[src/rtl/vend_pkg.sv]
// vend_pkg: shared types and constants for the drink vending controller
package vend_pkg;

    localparam int CASH_W      = 7;
    localparam int TIMEOUT_CYC = 1024;

    localparam logic [CASH_W-1:0] COFFEE_PRICE = CASH_W'(50);
    localparam logic [CASH_W-1:0] TEA_PRICE    = CASH_W'(35);

    typedef enum logic [2:0] {
        IDLE,
        COLLECT,
        CHECK,
        DISPENSE,
        CHANGE,
        REFUND
    } state_t;

    typedef enum logic {
        COFFEE = 1'b0,
        TEA    = 1'b1
    } drink_t;

    function automatic logic [CASH_W-1:0] price_of(drink_t d);
        return (d == TEA) ? TEA_PRICE : COFFEE_PRICE;
    endfunction

endpackage

[src/rtl/vend_credit_acc.sv]
// vend_credit_acc: credit register that refuses coins which would overflow it
module vend_credit_acc
    import vend_pkg::*;
(
    input  logic              clk,
    input  logic              rst_n,
    input  logic              add_en,
    input  logic              clr,
    input  logic              rej_req,
    input  logic [CASH_W-1:0] coin_val,
    output logic [CASH_W-1:0] credit,
    output logic              coin_reject
);

    logic [CASH_W:0] sum;

    assign sum = {1'b0, credit} + {1'b0, coin_val};

    // Accept the coin only if the sum fits; an overflowing coin is handed back untouched
    always_ff @(posedge clk or negedge rst_n) begin
        if (!rst_n) begin
            credit      <= '0;
            coin_reject <= 1'b0;
        end else begin
            coin_reject <= rej_req | (add_en & sum[CASH_W]);
            credit      <= clr ? '0 : (add_en && !sum[CASH_W]) ? sum[CASH_W-1:0] : credit;
        end
    end

endmodule

[src/rtl/vend_ctrl.sv]
// vend_ctrl: vending sequencer (collect, check, dispense, change/refund); VEND_TIMEOUT_EN adds idle auto-refund
module vend_ctrl
    import vend_pkg::*;
(
    input  logic              clk,
    input  logic              rst_n,
    input  logic              coin_valid,
    input  logic [CASH_W-1:0] coin_val,
    input  logic              sel_valid,
    input  logic              sel_drink,
    input  logic              cancel,
    input  logic              disp_done,
    input  logic              change_ack,
    output logic              coffee_en,
    output logic              tea_en,
    output logic              cash_low,
    output logic              coin_reject,
    output logic              change_valid,
    output logic [CASH_W-1:0] change_amt,
    output logic [CASH_W-1:0] credit
);

    state_t            state, nxt;
    drink_t            drink;
    logic              add_en, rej_req, clr, low_nxt, timeout;
    logic [CASH_W-1:0] price;

    assign price = price_of(drink);

    vend_credit_acc u_acc (
        .clk        (clk),
        .rst_n      (rst_n),
        .add_en     (add_en),
        .clr        (clr),
        .rej_req    (rej_req),
        .coin_val   (coin_val),
        .credit     (credit),
        .coin_reject(coin_reject)
    );

`ifdef VEND_TIMEOUT_EN
    localparam int TO_W = $clog2(TIMEOUT_CYC);
    logic [TO_W-1:0] idle_cnt;

    assign timeout = (state == COLLECT) && (idle_cnt == TO_W'(TIMEOUT_CYC - 1));

    // Count idle COLLECT cycles; any coin or selection restarts the count
    always_ff @(posedge clk or negedge rst_n) begin
        if (!rst_n) idle_cnt <= '0;
        else        idle_cnt <= (state == COLLECT && !coin_valid && !sel_valid) ? idle_cnt + 1'b1 : '0;
    end
`else
    assign timeout = 1'b0;
`endif

    // Next-state and credit-control decode
    always_comb begin
        nxt     = state;
        add_en  = 1'b0;
        rej_req = 1'b0;
        clr     = 1'b0;
        low_nxt = 1'b0;
        case (state)
            IDLE: begin
                add_en  = coin_valid;
                nxt     = coin_valid ? (sel_valid ? CHECK : COLLECT) : IDLE;
                low_nxt = sel_valid && !coin_valid;
            end
            COLLECT: begin
                add_en  = coin_valid && !cancel;
                rej_req = coin_valid && cancel;
                nxt     = cancel ? REFUND : sel_valid ? CHECK : (timeout && !coin_valid) ? REFUND : COLLECT;
            end
            CHECK: begin
                rej_req = coin_valid;
                nxt     = (credit >= price) ? DISPENSE : COLLECT;
                low_nxt = credit < price;
            end
            DISPENSE: begin
                rej_req = coin_valid;
                nxt     = disp_done ? ((change_amt != '0) ? CHANGE : IDLE) : DISPENSE;
                clr     = disp_done && (change_amt == '0);
            end
            CHANGE, REFUND: begin
                rej_req = coin_valid;
                nxt     = change_ack ? IDLE : state;
                clr     = change_ack;
            end
            default: nxt = IDLE;
        endcase
    end

    // State register
    always_ff @(posedge clk or negedge rst_n) begin
        if (!rst_n) state <= IDLE;
        else        state <= nxt;
    end

    // Registered outputs, derived from the state being entered so they line up with it
    always_ff @(posedge clk or negedge rst_n) begin
        if (!rst_n) begin
            drink        <= COFFEE;
            coffee_en    <= 1'b0;
            tea_en       <= 1'b0;
            cash_low     <= 1'b0;
            change_valid <= 1'b0;
            change_amt   <= '0;
        end else begin
            drink        <= (nxt == CHECK) ? drink_t'(sel_drink) : drink;
            coffee_en    <= (nxt == DISPENSE) && (drink == COFFEE);
            tea_en       <= (nxt == DISPENSE) && (drink == TEA);
            cash_low     <= low_nxt;
            change_valid <= (nxt == CHANGE) || (nxt == REFUND);
            change_amt   <= (state == CHECK && nxt == DISPENSE) ? credit - price :
                            (state == COLLECT && nxt == REFUND) ? credit :
                            clr ? '0 : change_amt;
        end
    end

endmodule

[config.mk]
export PLATFORM = asap7
export DESIGN_NAME = vend_ctrl
export DESIGN_NICKNAME = d
export VERILOG_FILES = /design/src/rtl/vend_pkg.sv /design/src/rtl/vend_credit_acc.sv /design/src/rtl/vend_ctrl.sv
export SDC_FILE = /design/constraint.sdc
export NUM_CORES = 1
export LEC_CHECK = 0
export BUFFER_PORTS_ARGS = -buffer_cell BUFx2_ASAP7_75t_R
export CAP_MARGIN = 20
export CORE_UTILIZATION = 34
export CORNER = BC
export DETAILED_ROUTE_END_ITERATION = 6
export GPL_ROUTABILITY_DRIVEN = 0
export HOLD_SLACK_MARGIN = 3.0
export PLACE_DENSITY_LB_ADDON = 0.08
export SYNTH_ARGS = -nofsm -noshare
export SYNTH_HDL_FRONTEND = slang
export SYNTH_SLANG_ARGS = --single-unit
export TNS_END_PERCENT = 1
[constraint.sdc]
# times in ps, capacitances in fF
create_clock -name clk -period 265 [get_ports clk]
set_clock_uncertainty 15 [all_clocks]
set_input_delay 39.75 -clock clk [delete_from_list [all_inputs] [get_ports clk]]
set_output_delay 39.75 -clock clk [all_outputs]
set_load 1 [all_outputs]
# Yosys cells after proc, flatten, opt, wreduce, memory -nomap -nowiden
# Index checks and enable logic that the tools add are counted.
[word_totals]
ff_bits = 23
latchBits = 0
mem_bits_rw = 0
rom_bits = 0
input_bits = 15
output_inout_bits = 19
word_cells = 63
memories = 0
[op_classes]
add_sub_neg = 2
n_mul = 0
n_div = 0
n_lt_le_gt_ge = 2
eq_ne = 9
shift = 0
mux = 18
n_bitwise = 3
n_reduce_logical = 20
[op_table]
columns = ["operator", "n"]
rows = [
  ["$mux W7", 5],
  ["$mux W3", 5],
  ["$pmux W3 S5", 1],
  ["$eq A3 B2 Y1 const B", 4],
  ["$eq A3 B3 Y1 const B", 4],
  ["$logic_and A1 B1 Y1", 9],
  ["$add A7 B7 Y8", 1],
  ["$pmux W1 S2", 4],
  ["$ge A7 B6 Y1", 1],
  ["$logic_not A7 Y1", 1],
  ["$lt A7 B6 Y1", 1],
  ["$reduce_bool A7 Y1", 1],
  ["$sub A7 B6 Y7", 1],
  ["$mux W5", 1],
  ["$mux W2", 2],
  ["$reduce_or A4 Y1", 1],
  ["$eq A3 B1 Y1 const B", 1],
  ["$logic_not A1 Y1", 3],
  ["$logic_not A3 Y1", 1],
  ["$reduce_bool A3 Y1", 1],
  ["$reduce_bool A2 Y1", 1],
  ["$reduce_or A2 Y1", 1],
  ["$and A1 B1 Y1", 1],
  ["$logic_or A1 B1 Y1", 1],
  ["2 further kinds", 2],
]

# Longest topological paths before layout
# Gate-level depths: netlist of the first run.
[logic_depth]
ltp_word = 8
mapped_depth = 11
depth_no_buf = 10

# Modules after synthesis
# Synthesis of the first run repeated with hierarchy kept, for this count alone.
[hier_totals]
cells_unflattened = 202
area_unflattened_um2 = 26.798
[by_module_without_submodules]
columns = ["mod", "n_inst", "cells_per_inst", "area_per_inst_um2", "seq_area_each_um2"]
rows = [
  ["vend_ctrl", 1, 113, 14.930, 5.307],
  ["vend_credit_acc", 1, 89, 11.868, 3.033],
]

# Worst setup path before layout of the first run
# Ideal clock, no wire load.
[synth_path]
kind = "reg-to-reg"
from = "reg u_acc.credit[0]"
to = "reg u_acc.credit[6]"
setup_time_ps = 14.6
arrival_time_ps = 245.1
required_ps = 235.4
path_slack_ps = -9.8
stages_incl_launch_ff = 12
path_buffers = 1
period_less_slack_ps = 274.8
cell_sequence = "DFFASRHQNx1 -> INVx1 -> NAND2x1 -> FAx1 -> INVx1 -> FAx1 -> OA21x2 -> OAI22x1 -> AO21x1 -> BUFx2 -> AND5x1 -> OR3x1"
[synth_between]
elab_chain_len = 4
word_cells_on_any_way = 6
classes_between = "1 x add/sub; 2 x mux; 3 x reduce/logical"
[synth_lines]
columns = ["item", "line_no", "source"]
rows = [
  ["start: declaration", "vend_credit_acc.sv:11", "output logic [CASH_W-1:0] credit,"],
  ["start signal: assignment", "vend_credit_acc.sv:26", "credit <= clr ? '0 : (add_en && !sum[CASH_W]) ? sum[CASH_W-1:0] : credit;"],
  ["$add A7 B7 Y8 *", "vend_credit_acc.sv:17", "assign sum = {1'b0, credit} + {1'b0, coin_val};"],
  ["$logic_not A1 Y1", "vend_credit_acc.sv:26", ""],
  ["$logic_and A1 B1 Y1", "vend_credit_acc.sv:26", ""],
  ["$reduce_bool A2 Y1 (no line)", "--", ""],
]
# Mark *: on every way between the ends. The rest lies on a longest branch, timed or not. The select of a mux whose other input is x is not followed.
# A chain may end at the register's enable or synchronous reset.

# Final worst setup path of the first run
[layout_path]
from = "reg u_acc.credit[0]"
to = "reg u_acc.credit[5]"
# Same word-level chain as after synthesis.

==> flow_metrics.tcl, run 1 <==
set metrics [dict create \
    yosys.cell_types.count 39 \
    synth_comb_area_leader "compound AO/OA/AOI/OAI gates" \
    cts_max_path_buffers 2 \
    first_pass_iters 4 \
    synth_common_cells "INVx1 (34), DFFASRHQNx1 (22), AND3x1 (13), AO21x1 (13)" \
    synthCells 183 \
    power_density_nw_per_um2 29000 \
    yosysMostFrequentCell "INVx1" \
    n_antenna_cell 0 \
    io_buffers 33 \
    wl_m4_um 33 \
    synthFlopType "DFFASRHQNx1" \
    ys_ff_latch 22 \
    wl_per_cell_um 1.67 \
    grt-ovfl-total 0 \
    synth_simple_gate_area_share_pct 24.3 \
    initial_core_util_pct 35.4 \
    ios 34 \
    tns_ps 0 \
    vias_per_cell 6.13 \
    num_vias 1883 \
    drive_gt1_share_pct 38.1 \
    drt_wl_total_um 514 \
    crit_arrival_ps 263 \
    cts_tree "built" \
    clk_pin_slew_worst_paths_ps 27 \
    drv_slew 0 \
    p_int_uw 497 \
    yosys.area.top_type "DFFASRHQNx1" \
    synth_xor_xnor_area_share_pct 2.67 \
    power_frac_seq_pct 27.8 \
    globalRouteTotalUtil_pct 5.84 \
    setup.worst_path.end_class "register" \
    fin_crit_ps 255 \
    power_uw 866 \
    ys_seq_area_share_pct 34.8 \
    multi_input_area_um2 13.6 \
    worstSetupPathType "register to register" \
    register_area_um2 8.34 \
    switching_share_pct 42.5 \
    synthArstFlopShare_pct 100 \
    cts.sinks 22 \
    worst-path-max-fanout 3 \
    remaining_drc_errors 0 \
    dr_wl_m3_um 240 \
    period_share_pct 96.2 \
    peakVddDrop_mv 4.10 \
    synth_top_area_share_pct 34.8 \
    dieWidth_um 10.4 \
    die_h_um 10.4 \
    report.final.setup_viol 0 \
    synth.cell_area_um2 24.0 \
    antenna_left 0 \
    m2_length_um 214 \
    finish.net_count 267 \
    grt_max_degree 23 \
    htreeDepth 1 \
    num_rows 30 \
    hold_viol 0 \
    synth-compound-area-share_pct 24.9 \
    pwr-share-comb_pct 66.2 \
    core_um2 67.8 \
    area_growth_syn_to_layout_pct 24.5 \
    synth-adder-area-share_pct 4.74 \
    clk_latency_ps 35 \
    avgSynthCellArea_um2 0.131 \
    cap_violations 0 \
    outcome "complete, no violations" \
    max_freq_mhz 3920 \
    fillCellCount 411 \
    cts_buffers 3 \
    rsz0062_at_grt "no" \
    drt_iter0_markers 17 \
    worstMarginPinSlew_ps 71.1 \
    grt_pass1_vias 1780 \
    yosysWarnings 1 \
    net-switching-power_uw 368 \
    dp_hpwl_um 419 \
    die_area_um2 108 \
    clockPowerShare_pct 6.1 \
    grt_pass1_wl_um 821 \
    holdCritPathClass "primary input to asynchronous set/reset pin" \
    synth_area_leaders "DFFASRHQNx1 (35%), INVx1 (6.2%), AND3x1 (4.7%)" \
    cts-root-buf "BUFx2" \
    critPathLaunchType "register" \
    p_leak_uw 0.0153 \
    max-slew-margin-rel_pct 77.8 \
    required_ps 273 \
]
-- through the flow --
step	util [%]	cells	instance area, um^2	hold slack (ps)	setup WS (ps)
6_report	44.1	307	29.9	6.68	9.98
5_1_grt	44.1	307	29.9	6.43	1.49
4_1_cts	44.1	307	29.9	6.88	8.93
3_5_place_dp	43.4	301	29.4	36.3	2.69
3_3_place_gp	43.4	301	29.4	35.7	4.84
2_1_floorplan	-	204	24.9	7.85	0.859
-- layout make-up --
cell class              instances  area share [%]
repair buffers                 44            11.1
well taps                      60            5.86
multi-input cells             119            45.5
clock buffers                   3           0.732
tie cells                      22            3.22
flip-flops and latches         22            27.9
inverters                      37            5.61
-- sequential cells by signal, summed over array words and instances, names as in the netlist --
signal	cells
u_acc.credit	7
change_valid	1
u_acc.coin_reject	1
coffee_en	1
change_amt	7
drink	1
tea_en	1
state	2
cash_low	1
-- metal layers --
layer | GRT usage (%) | part of all wire [%] | vias to the layer above
M4 | 1.26 | 6.4 | 22
M2 | 13.2 | 42 | 1035
M3 | 11.5 | 47 | 86
M1 | - | - | 740
M6 | 0 | 0 | 0
M7 | 0 | 0 | -
M5 | 2.46 | 4.9 | 0
-- cells in the final DEF, fill, tap and decap left out, drive strengths merged --
master / count
XNOR2: 3
OA211: 5
BUF: 47
NAND2: 12
TIEHI: 22
AO222: 1
AOI211: 1
XOR2: 1
DFFASRHQN: 22
AOI221: 1
AND3: 15
NAND3: 1
AO21: 13
AND2: 13
OA21: 5
FA: 3
OAI22: 1
AO31: 3
OR3: 5
OR4: 4
AND5: 2
MAJ: 4
AOI21: 5
NOR3: 1
AO32: 3
AO22: 4
OAI21: 1
NOR2: 2
AND4: 5
AO221: 5
INV: 37
-- critical path, cell delays in order, from the launching register on --
cell and delay [ps]:
DFFASRHQNx1 49, INVx2 10, NAND2x1 9, FAx1 15, INVx1 17, MAJx2 26, MAJx2 22, FAx1 17
XNOR2x2 24, AND3x1 19, AO31x2 18
-- power by group through the flow --
stage | Clock, uW | Combinational, uW | Sequential [uW]
2_1_floorplan | 0 | 461 | 241
3_3_place_gp | 0 | 574 | 244
3_5_place_dp | 0 | 575 | 244
4_1_cts | 55.1 | 578 | 241
5_1_grt | 57.4 | 601 | 245
6_report | 52.5 | 573 | 240
-- timing repair --
action,4_1_cts,5_1_grt
setup buffers,0,0
endpoints found under the hold margin,24,0
setup endpoints to repair,2,0
hold buffers,3,0
gates resized for setup,1,0
-- cells by family (layout without fill, tap and decap cells) --
kind of cell / count (synthesis) / count (layout)
AO/OA/AOI/OAI: 48 / 48
buffers and inverters: 41 / 84
other: 1 / 22
flip-flops: 22 / 22
adder cells (fa/ha/maj): 7 / 7
XOR/XNOR: 4 / 4
AND/OR/NAND/NOR: 60 / 60
-- path summary, 6_finish.rpt --
kind	start	end	slack, ps	cells past startpoint
max	u_acc.credit[0]$_DFFE_PN0P_	u_acc.credit[5]$_DFFE_PN0P_	10	10
min	rst_n	u_acc.coin_reject$_DFF_PN0_	7	2
max reg2reg	u_acc.credit[0]$_DFFE_PN0P_	u_acc.credit[5]$_DFFE_PN0P_	10	10
min reg2reg	change_amt[1]$_DFFE_PN0P_	change_amt[1]$_DFFE_PN0P_	37	2
max in group asynchronous	rst_n	change_amt[4]$_DFFE_PN0P_	212	2
min in group clk	disp_done	state[1]$_DFF_PN0_	9	3
Note: power is estimated with default switching activity, not from simulation.
==> run 2, diff against run 1 <==
--- a/config.mk
+++ b/config.mk
@@ -7,7 +7,7 @@
 export LEC_CHECK = 0
 export BUFFER_PORTS_ARGS = -buffer_cell BUFx2_ASAP7_75t_R
 export CAP_MARGIN = 20
-export CORE_UTILIZATION = 34
+export CORE_UTILIZATION = 30
 export CORNER = BC
 export DETAILED_ROUTE_END_ITERATION = 6
 export GPL_ROUTABILITY_DRIVEN = 0
==> flow_metrics.tcl, run 2 (same netlist as run 1, synthesis figures left out) <==
set metrics [dict create \
    outcome "complete, no violations" \
    clk_latency_ps 35 \
    num_rows 32 \
    dp_hpwl_um 436 \
    fin_crit_ps 254 \
    worstMarginPinSlew_ps 71.3 \
    io_buffers 33 \
    top_regs "change_amt: 7 flops, u_acc.credit: 7 flops, state: 2 flops" \
    switching_share_pct 42.7 \
    rsz0062_at_grt "no" \
    grt-ovfl-total 0 \
    critPathLaunch "u_acc.credit[0]$_DFFE_PN0P_" \
    pwr-share-comb_pct 65.9 \
    grt_pass1_wl_um 847 \
    cts_tree "built" \
    crit_path_end "u_acc.credit[6]$_DFFE_PN0P_" \
    drt_wl_total_um 531 \
    final_core_util_pct 39.0 \
    tns_ps 0 \
    die_area_um2 120 \
    critPathLaunchType "register" \
    crit_arrival_ps 262 \
    htreeDepth 1 \
    n_antenna_cell 0 \
    wl_m4_um 23 \
    drive_gt1_share_pct 38.1 \
    p_leak_uw 0.0153 \
    wl_per_cell_um 1.71 \
    first_pass_iters 4 \
    remaining_drc_errors 0 \
    dr_wl_m3_um 253 \
    p_int_uw 498 \
    m2_length_um 236 \
    final_area_um2 30.0 \
    net-switching-power_uw 370 \
    cts-root-buf "BUFx2" \
    drt_iter0_markers 32 \
    finish.net_count 267 \
    report.final.setup_viol 0 \
    max_freq_mhz 3940 \
    ff2ff_path_depth 10 \
    setup.worst_path.end_class "register" \
    required_ps 273 \
    holdCritPathClass "primary input to asynchronous set/reset pin" \
    drv_slew 0 \
    power_frac_seq_pct 28.1 \
    grt_pass1_vias 1802 \
    r2r_slack_ps 11 \
    cts_max_path_buffers 2 \
    power_density_nw_per_um2 28900 \
    die_h_um 10.9 \
    cts.sinks 22 \
    dieWidth_um 10.9 \
    fillCellCount 447 \
    worst-path-max-fanout 10 \
    cap_violations 0 \
    grt_max_degree 23 \
    clk_pin_slew_worst_paths_ps 27 \
    initial_core_util_pct 31.2 \
    vias_per_cell 6.11 \
    final_cell_mix "BUFx2 (39), INVx1 (33), DFFASRHQNx1 (22), TIEHIx1 (22), AND3x1 (13)" \
    clockPowerShare_pct 6.0 \
    hold_viol 0 \
    period_share_pct 95.8 \
    core_um2 77.0 \
    area_growth_syn_to_layout_pct 25.0 \
    max-slew-margin-rel_pct 77.7 \
    mostFrequentLayoutCell "BUFx2" \
    cts_setup_buffers 0 \
    globalRouteTotalUtil_pct 5.49 \
    num_vias 1901 \
    cts_buffers 3 \
    rr_endpoint "u_acc.credit[6]$_DFFE_PN0P_" \
    ios 34 \
    antenna_left 0 \
    dpl_cell_area_um2 29.5 \
    worstSetupPathType "register to register" \
    rr_startpoint "u_acc.credit[0]$_DFFE_PN0P_" \
    peakVddDrop_mv 3.54 \
]
run 2: cell counts in the layout (fill, tap and decap cells not counted):
Identical to the previous run, type by type.
run 2: area by class of cell:
type | count | area, um^2 | area share [%]
multi-input cells | 119 | 13.6 | 45.4
well taps | 64 | 1.87 | 6.22
tie cells | 22 | 0.962 | 3.21
clock buffers | 3 | 0.219 | 0.729
flip-flops and latches | 22 | 8.34 | 27.8
inverters | 37 | 1.68 | 5.59
repair buffers | 44 | 3.32 | 11.1
run 2: critical path, stage by stage (launching register included):
cell and delay [ps]:
DFFASRHQNx1 48, INVx2 8, NAND2x1 12, FAx1 15
INVx1 18, FAx1 20, OA21x2 21, OAI22x1 13
AO21x2 27, AND5x1 31, OR3x1 12
run 2: per-stage QoR:
stage          hold WS, ps  std cells  total power [uW]  worst slack, ps
3_3_place_gp          35.8        305               821             3.21
3_5_place_dp          36.8        305               821             1.25
2_1_floorplan         7.85        204               702            0.859
4_1_cts               7.67        311               875             8.43
6_report              7.22        311               868             11.1
5_1_grt               7.11        311               907            0.601
run 2: repair_timing:
action	in CTS	in global routing
endpoints found under the setup margin	2	1
resized for setup	1	0
hold buffers	3	0
endpoints found under the hold margin	24	0
pin swaps	0	1
run 2: worst min-delay path by stage:
stage,from,to,slack (ps)
floorplan,rst_n,cash_low$_DFF_PN0_,8
global placement,change_amt[1]$_DFFE_PN0P_,change_amt[1]$_DFFE_PN0P_,36
detailed placement,change_amt[1]$_DFFE_PN0P_,change_amt[1]$_DFFE_PN0P_,37
CTS,rst_n,drink$_DFFE_PN0P_,8
global route,rst_n,drink$_DFFE_PN0P_,7
finish,rst_n,drink$_DFFE_PN0P_,7
run 2: metal layers:
| layer | up-vias | GRT usage, % | part of all wire, % |
|---|---|---|---|
| M4 | 17 | 1.13 | 4.3 |
| M2 | 1080 | 12.8 | 44 |
| M5 | 0 | 2.04 | 3.4 |
| M7 | - | 0 | 0 |
| M6 | 0 | 0 | 0 |
| M1 | 740 | - | - |
| M3 | 64 | 10.7 | 48 |
run 2: power groups by stage:
stage                     logic, uW  registers [uW]  clock network, uW
final                           572             243               52.4
after detailed placement        573             248                  0
after CTS                       577             244               54.3
after global routing            601             248               57.9
after global placement          573             248                  0
after floorplan                 461             241                  0
